## src/rtl/alu_rr_arbiter.sv

```systemverilog
// Shares one combinational ALU between two valid/ready requesters.
// Define ALU_ARB_FIXED_PRIO_EN to give ch0 fixed priority instead of round-robin.
module alu_rr_arbiter #(
    parameter int W           = 4,
    parameter int SW          = 3,
    parameter int EXEC_CYCLES = 1
) (
    input  logic          clk,
    input  logic          rst,
    input  logic          req0_valid,
    output logic          req0_ready,
    input  logic [W-1:0]  req0_a,
    input  logic [W-1:0]  req0_b,
    input  logic [SW-1:0] req0_s,
    output logic          rsp0_valid,
    output logic [W-1:0]  rsp0_f,
    input  logic          req1_valid,
    output logic          req1_ready,
    input  logic [W-1:0]  req1_a,
    input  logic [W-1:0]  req1_b,
    input  logic [SW-1:0] req1_s,
    output logic          rsp1_valid,
    output logic [W-1:0]  rsp1_f,
    output logic [W-1:0]  alu_a,
    output logic [W-1:0]  alu_b,
    output logic [SW-1:0] alu_s,
    input  logic [W-1:0]  alu_f,
    output logic          busy
);

    typedef enum logic [1:0] {IDLE, EXEC, RESP} state_t;

    localparam logic [3:0] CNT_LAST = 4'(EXEC_CYCLES - 1);

    state_t     state, state_nxt;
    logic [3:0] cnt;
    logic       gnt_ch;
    logic       sel_ch;
    logic       accept;
    logic       exec_done;

`ifdef ALU_ARB_FIXED_PRIO_EN
    assign sel_ch = ~req0_valid;
`else
    logic rr_ptr;

    // rr_ptr only matters on a tie; a lone requester always wins
    always_comb begin
        sel_ch = ~req0_valid;
        if (req0_valid && req1_valid)
            sel_ch = rr_ptr;
    end

    always_ff @(posedge clk) begin
        if (rst)
            rr_ptr <= 1'b0;
        else if (state == RESP)
            rr_ptr <= ~gnt_ch;
    end
`endif

    // ready is gated by rst so nothing can be accepted while reset is asserted
    assign req0_ready = (state == IDLE) && !rst && req0_valid && !sel_ch;
    assign req1_ready = (state == IDLE) && !rst && req1_valid &&  sel_ch;
    assign accept     = req0_ready || req1_ready;
    assign exec_done  = (state == EXEC) && (cnt == CNT_LAST);

    assign busy       = (state != IDLE);
    assign rsp0_valid = (state == RESP) && !gnt_ch;
    assign rsp1_valid = (state == RESP) &&  gnt_ch;

    always_comb begin
        state_nxt = state;
        case (state)
            IDLE:    if (accept) state_nxt = EXEC;
            EXEC:    if (exec_done) state_nxt = RESP;
            RESP:    state_nxt = IDLE;
            default: state_nxt = IDLE;
        endcase
    end

    always_ff @(posedge clk) begin
        if (rst) begin
            state  <= IDLE;
            cnt    <= '0;
            gnt_ch <= 1'b0;
            alu_a  <= '0;
            alu_b  <= '0;
            alu_s  <= '0;
            rsp0_f <= '0;
            rsp1_f <= '0;
        end else begin
            state <= state_nxt;
            if (accept) begin
                gnt_ch <= sel_ch;
                cnt    <= '0;
                alu_a  <= sel_ch ? req1_a : req0_a;
                alu_b  <= sel_ch ? req1_b : req0_b;
                alu_s  <= sel_ch ? req1_s : req0_s;
            end else if (state == EXEC) begin
                cnt <= cnt + 4'd1;
            end
            // result register of the served channel only; the other keeps its last value
            if (exec_done) begin
                if (gnt_ch)
                    rsp1_f <= alu_f;
                else
                    rsp0_f <= alu_f;
            end
        end
    end

endmodule

```

## config.mk

```make
export PLATFORM = asap7
export DESIGN_NAME = alu_rr_arbiter
export DESIGN_NICKNAME = d
export VERILOG_FILES = /design/src/rtl/alu_rr_arbiter.sv
export SDC_FILE = /design/constraint.sdc
export NUM_CORES = 1
export LEC_CHECK = 0
export BUFFER_PORTS_ARGS = -buffer_cell BUFx2_ASAP7_75t_R
export CAP_MARGIN = 0
export CORE_MARGIN = 1.5
export CORE_UTILIZATION = 43
export CORNER = BC
export DETAILED_ROUTE_END_ITERATION = 8
export PLACE_DENSITY = 0.74
export SLEW_MARGIN = 0
export SYNTH_ARGS = -nofsm -noshare
export SYNTH_HDL_FRONTEND = slang
export SYNTH_SLANG_ARGS = --single-unit
```

## constraint.sdc

```tcl
# times in ps, capacitances in fF
create_clock -name clk -period 170 [get_ports clk]
set_input_delay 51 -clock clk [delete_from_list [all_inputs] [get_ports clk]]
set_output_delay 51 -clock clk [all_outputs]
set_load 10 [all_outputs]
```

==> impl_metrics.yaml <==
run_status:
  outcome: "complete, but fails checks"
  violations: "setup timing"
drt:
  route.antenna.remaining_nets: 0
  drt_pass_1_iters: 3
  detail_route.vias_per_cell: 5.79
  drt_iter0_drc: 44
  dr_total_vias: 1649
  detail_route.drc_violations: 0
  drt_wl_total_microns: 457
  avgRoutedWirePerCell_microns: 1.60
clock_tree:
  tritoncts: "built"
  cts-root-buf: "BUFx2"
  cts.sink_count: 27
  tritoncts.num_buffers: 3
  clkTransAtPathRegs_ps: 33
  cts_hold_buf: 0
  clockBufferDepth: 2
  worst_skew_pair.late_latency_ps: 37
  htreeDepth: 1
layout:
  ant_cells: 0
  area_growth_pct: 46.9
  post_route_cells_drive_above_1_share_pct: 58.2
  final_util_pct: 65.4
  filler_cell_count: 217
  final_nets: 268
global_routing:
  grt.total_usage_pct: 5.86
  gr-total-overflow: 0
  grt_pass1_vias: 1524
  wire_length_of_the_first_global_routing_pass_microns: 694
  largest_net_degree_at_the_start_of_global_routing: 23
sta:
  period_minus_slack_ps: 204
  grt_setup_unrepaired: "yes"
  endpoints_failing_setup: 21
  hold_violations: 0
  slew_headroom_pct: 89.0
  fmax_mhz: 4900
  fin_crit_sh_pct: 120
  timing_max_transition_violations_final: 0
  tightestPinTransition_ps: 35.2
  timing.clock.skew_ps: 4.09
  setup_ws_ps: -34.1
pwr:
  fin_total_pwr_mw: 0.583
  vdd_drop_max_uv: 5610
  power_per_cell_area_nw_per_um2: 20700
  static-leakage-power_nw: 19.6
logic_synthesis:
  synth.ff_latch_count: 27
  syn_area_sq_um: 19.2
  netlist_instances: 155
  ys_types: 22
  postSynth.topFlopCell: "DFFHQNx1"
  synthesis.area_per_instance_sq_um: 0.124
  async_reset_ff_share_pct: 0
  seq_area_frac_synth_pct: 41.1
  synthesis.yosys.warnings: 1
  mappedNetlistNets: 185
placed_design:
  pre_cts_ws_ps: -28.3
  routabilityCongestion: 0.515
  dpl.hpwl_microns: 346
  port_buffers: 53
critical_path:
  crit_path_largest_cell_delay_ps: 50
  cp_slowest_cell: "DFFHQNx1"
  critical_path_arrival_ps: 153
  crit_path_max_fanout: 4
  worst_setup_sp_type: "flop"
  timing_worst_setup_path_type: "reg -> out"
  timing.critical_path.required_ps: 119
  crit_path_end_kind: "output pin"
  worstPathCellList: "OA21x2 > AND4x2 > BUFx6f"
floorplanning:
  top_level_i_o_count: 54
  die_w_microns: 9.67
  floorplan.initialDensity_pct: 44.5
  die_area_sq_um: 93.6
  core_sq_um: 43.0
  die_height_microns: 9.67
  rows: 24
worst_hold_path:
  hp-class: "in -> reg"
flow_run:
  max-cap-violations: 0
-- sequential cells by signal (all words and copies together) (netlist names) --
signal / cells
rsp0_f: 4
state: 2
alu_b: 4
alu_s: 3
rsp1_f: 4
cnt: 4
gnt_ch: 1
alu_a: 4
rr_ptr: 1
-- cells by family after synthesis --
group                     Yosys count  synth area share [%]
and+or+nand+nor                    56                  27.2
xor gates and xnor gates            1                 0.837
DFF                                27                  41.1
buffers and inverters              34                  10.3
AOI/OAI and AO/OA                  37                  20.6
-- worst max-delay path, delay by kind of cell, from the launching register on --
| kind | cells | cell delay, ps |
|---|---|---|
| AOI/OAI and AO/OA | 1 | 21 |
| buffers and inverters | 1 | 17 |
| DFF | 1 | 50 |
| and+or+nand+nor | 1 | 26 |
-- cell type report --
| cell class | instances | area, sq um | share of cell area [%] |
|---|---|---|---|
| inverter | 24 | 1.22 | 4.35 |
| tap | 48 | 1.40 | 4.97 |
| timing repair buffer | 88 | 7.74 | 27.5 |
| sequential | 27 | 7.89 | 28.0 |
| clock buffer | 4 | 0.292 | 1.04 |
| multi-input combinational | 94 | 9.59 | 34.1 |
-- through the flow --
| stage | TNS (ps) | instances | cell area [sq um] | hold WS [ps] |
|---|---|---|---|---|
| 3_3_place_gp | -418 | 260 | 25.1 | 48.5 |
| 3_5_place_dp | -441 | 260 | 25.1 | 49.1 |
| 6_report | -265 | 285 | 28.1 | 21.8 |
| 4_1_cts | -130 | 269 | 26.4 | 22.1 |
| 5_1_grt | -355 | 285 | 28.1 | 20.4 |
| 2_1_floorplan | -30.6 | 155 | 19.7 | 47.0 |
-- repair_timing --
item	in CTS	in global routing
setup buffers	5	16
gates cloned	0	1
setup endpoints to repair	14	47
endpoints found under the hold margin	0	0
gates resized for setup	21	18
pin swaps	5	5
-- worst paths after layout --
path | startpoint | endpoint | slack, ps | cells after the start
min | rst | state[0] | 22 | 2
max | rr_ptr | req0_ready | -34 | 3
min reg2reg | cnt[2] | cnt[2] | 50 | 2
max reg2reg | state[0] | rsp0_f[1] | -13 | 5
-- per-layer routing --
metal / wire length (microns) / GRT usage (%)
M2: 166 / 12.6
M3: 206 / 11.0
M4: 46 / 2.24
M5: 38 / 2.83
M6: 0 / 0
M7: 0 / 0
-- cell usage in the layout (no fill, tap or decap), types with 2 or more instances in the layout --
cell type / Yosys / layout
BUFx6f: 2 / 10
AND2x2: 12 / 11
BUFx3: 3 / 41
NAND2x1: 25 / 25
OAI21x1: 2 / 2
OA211x2: 21 / 21
OR5x2: 0 / 2
BUFx2: 5 / 41
DFFHQNx1: 27 / 26
AND3x1: 5 / 5
NOR2x1: 3 / 3
AO21x1: 11 / 11
OA21x2: 3 / 3
INVx1: 24 / 22
-- power breakdown --
part | switching [mW] | total [mW] | internal (mW) | leakage [nW]
registers | 0.0105 | 0.270 | 0.260 | 4.44
clock network | 0.0697 | 0.101 | 0.0317 | 0.174
logic | 0.112 | 0.212 | 0.0992 | 14.9
-- Yosys cell counts (all sizes together), types with 3 or more instances --
master | instances | area share, %
NAND2 | 26 | 12
AO21 | 11 | 5.0
OA21 | 3 | 1.6
OR5 | 3 | 1.8
BUF | 10 | 4.8
NOR2 | 3 | 1.4
AND2 | 12 | 5.5
OA211 | 21 | 13
INV | 24 | 5.5
DFFHQN | 27 | 41
AND3 | 5 | 2.3
Note: power is estimated with default switching activity, not from simulation.
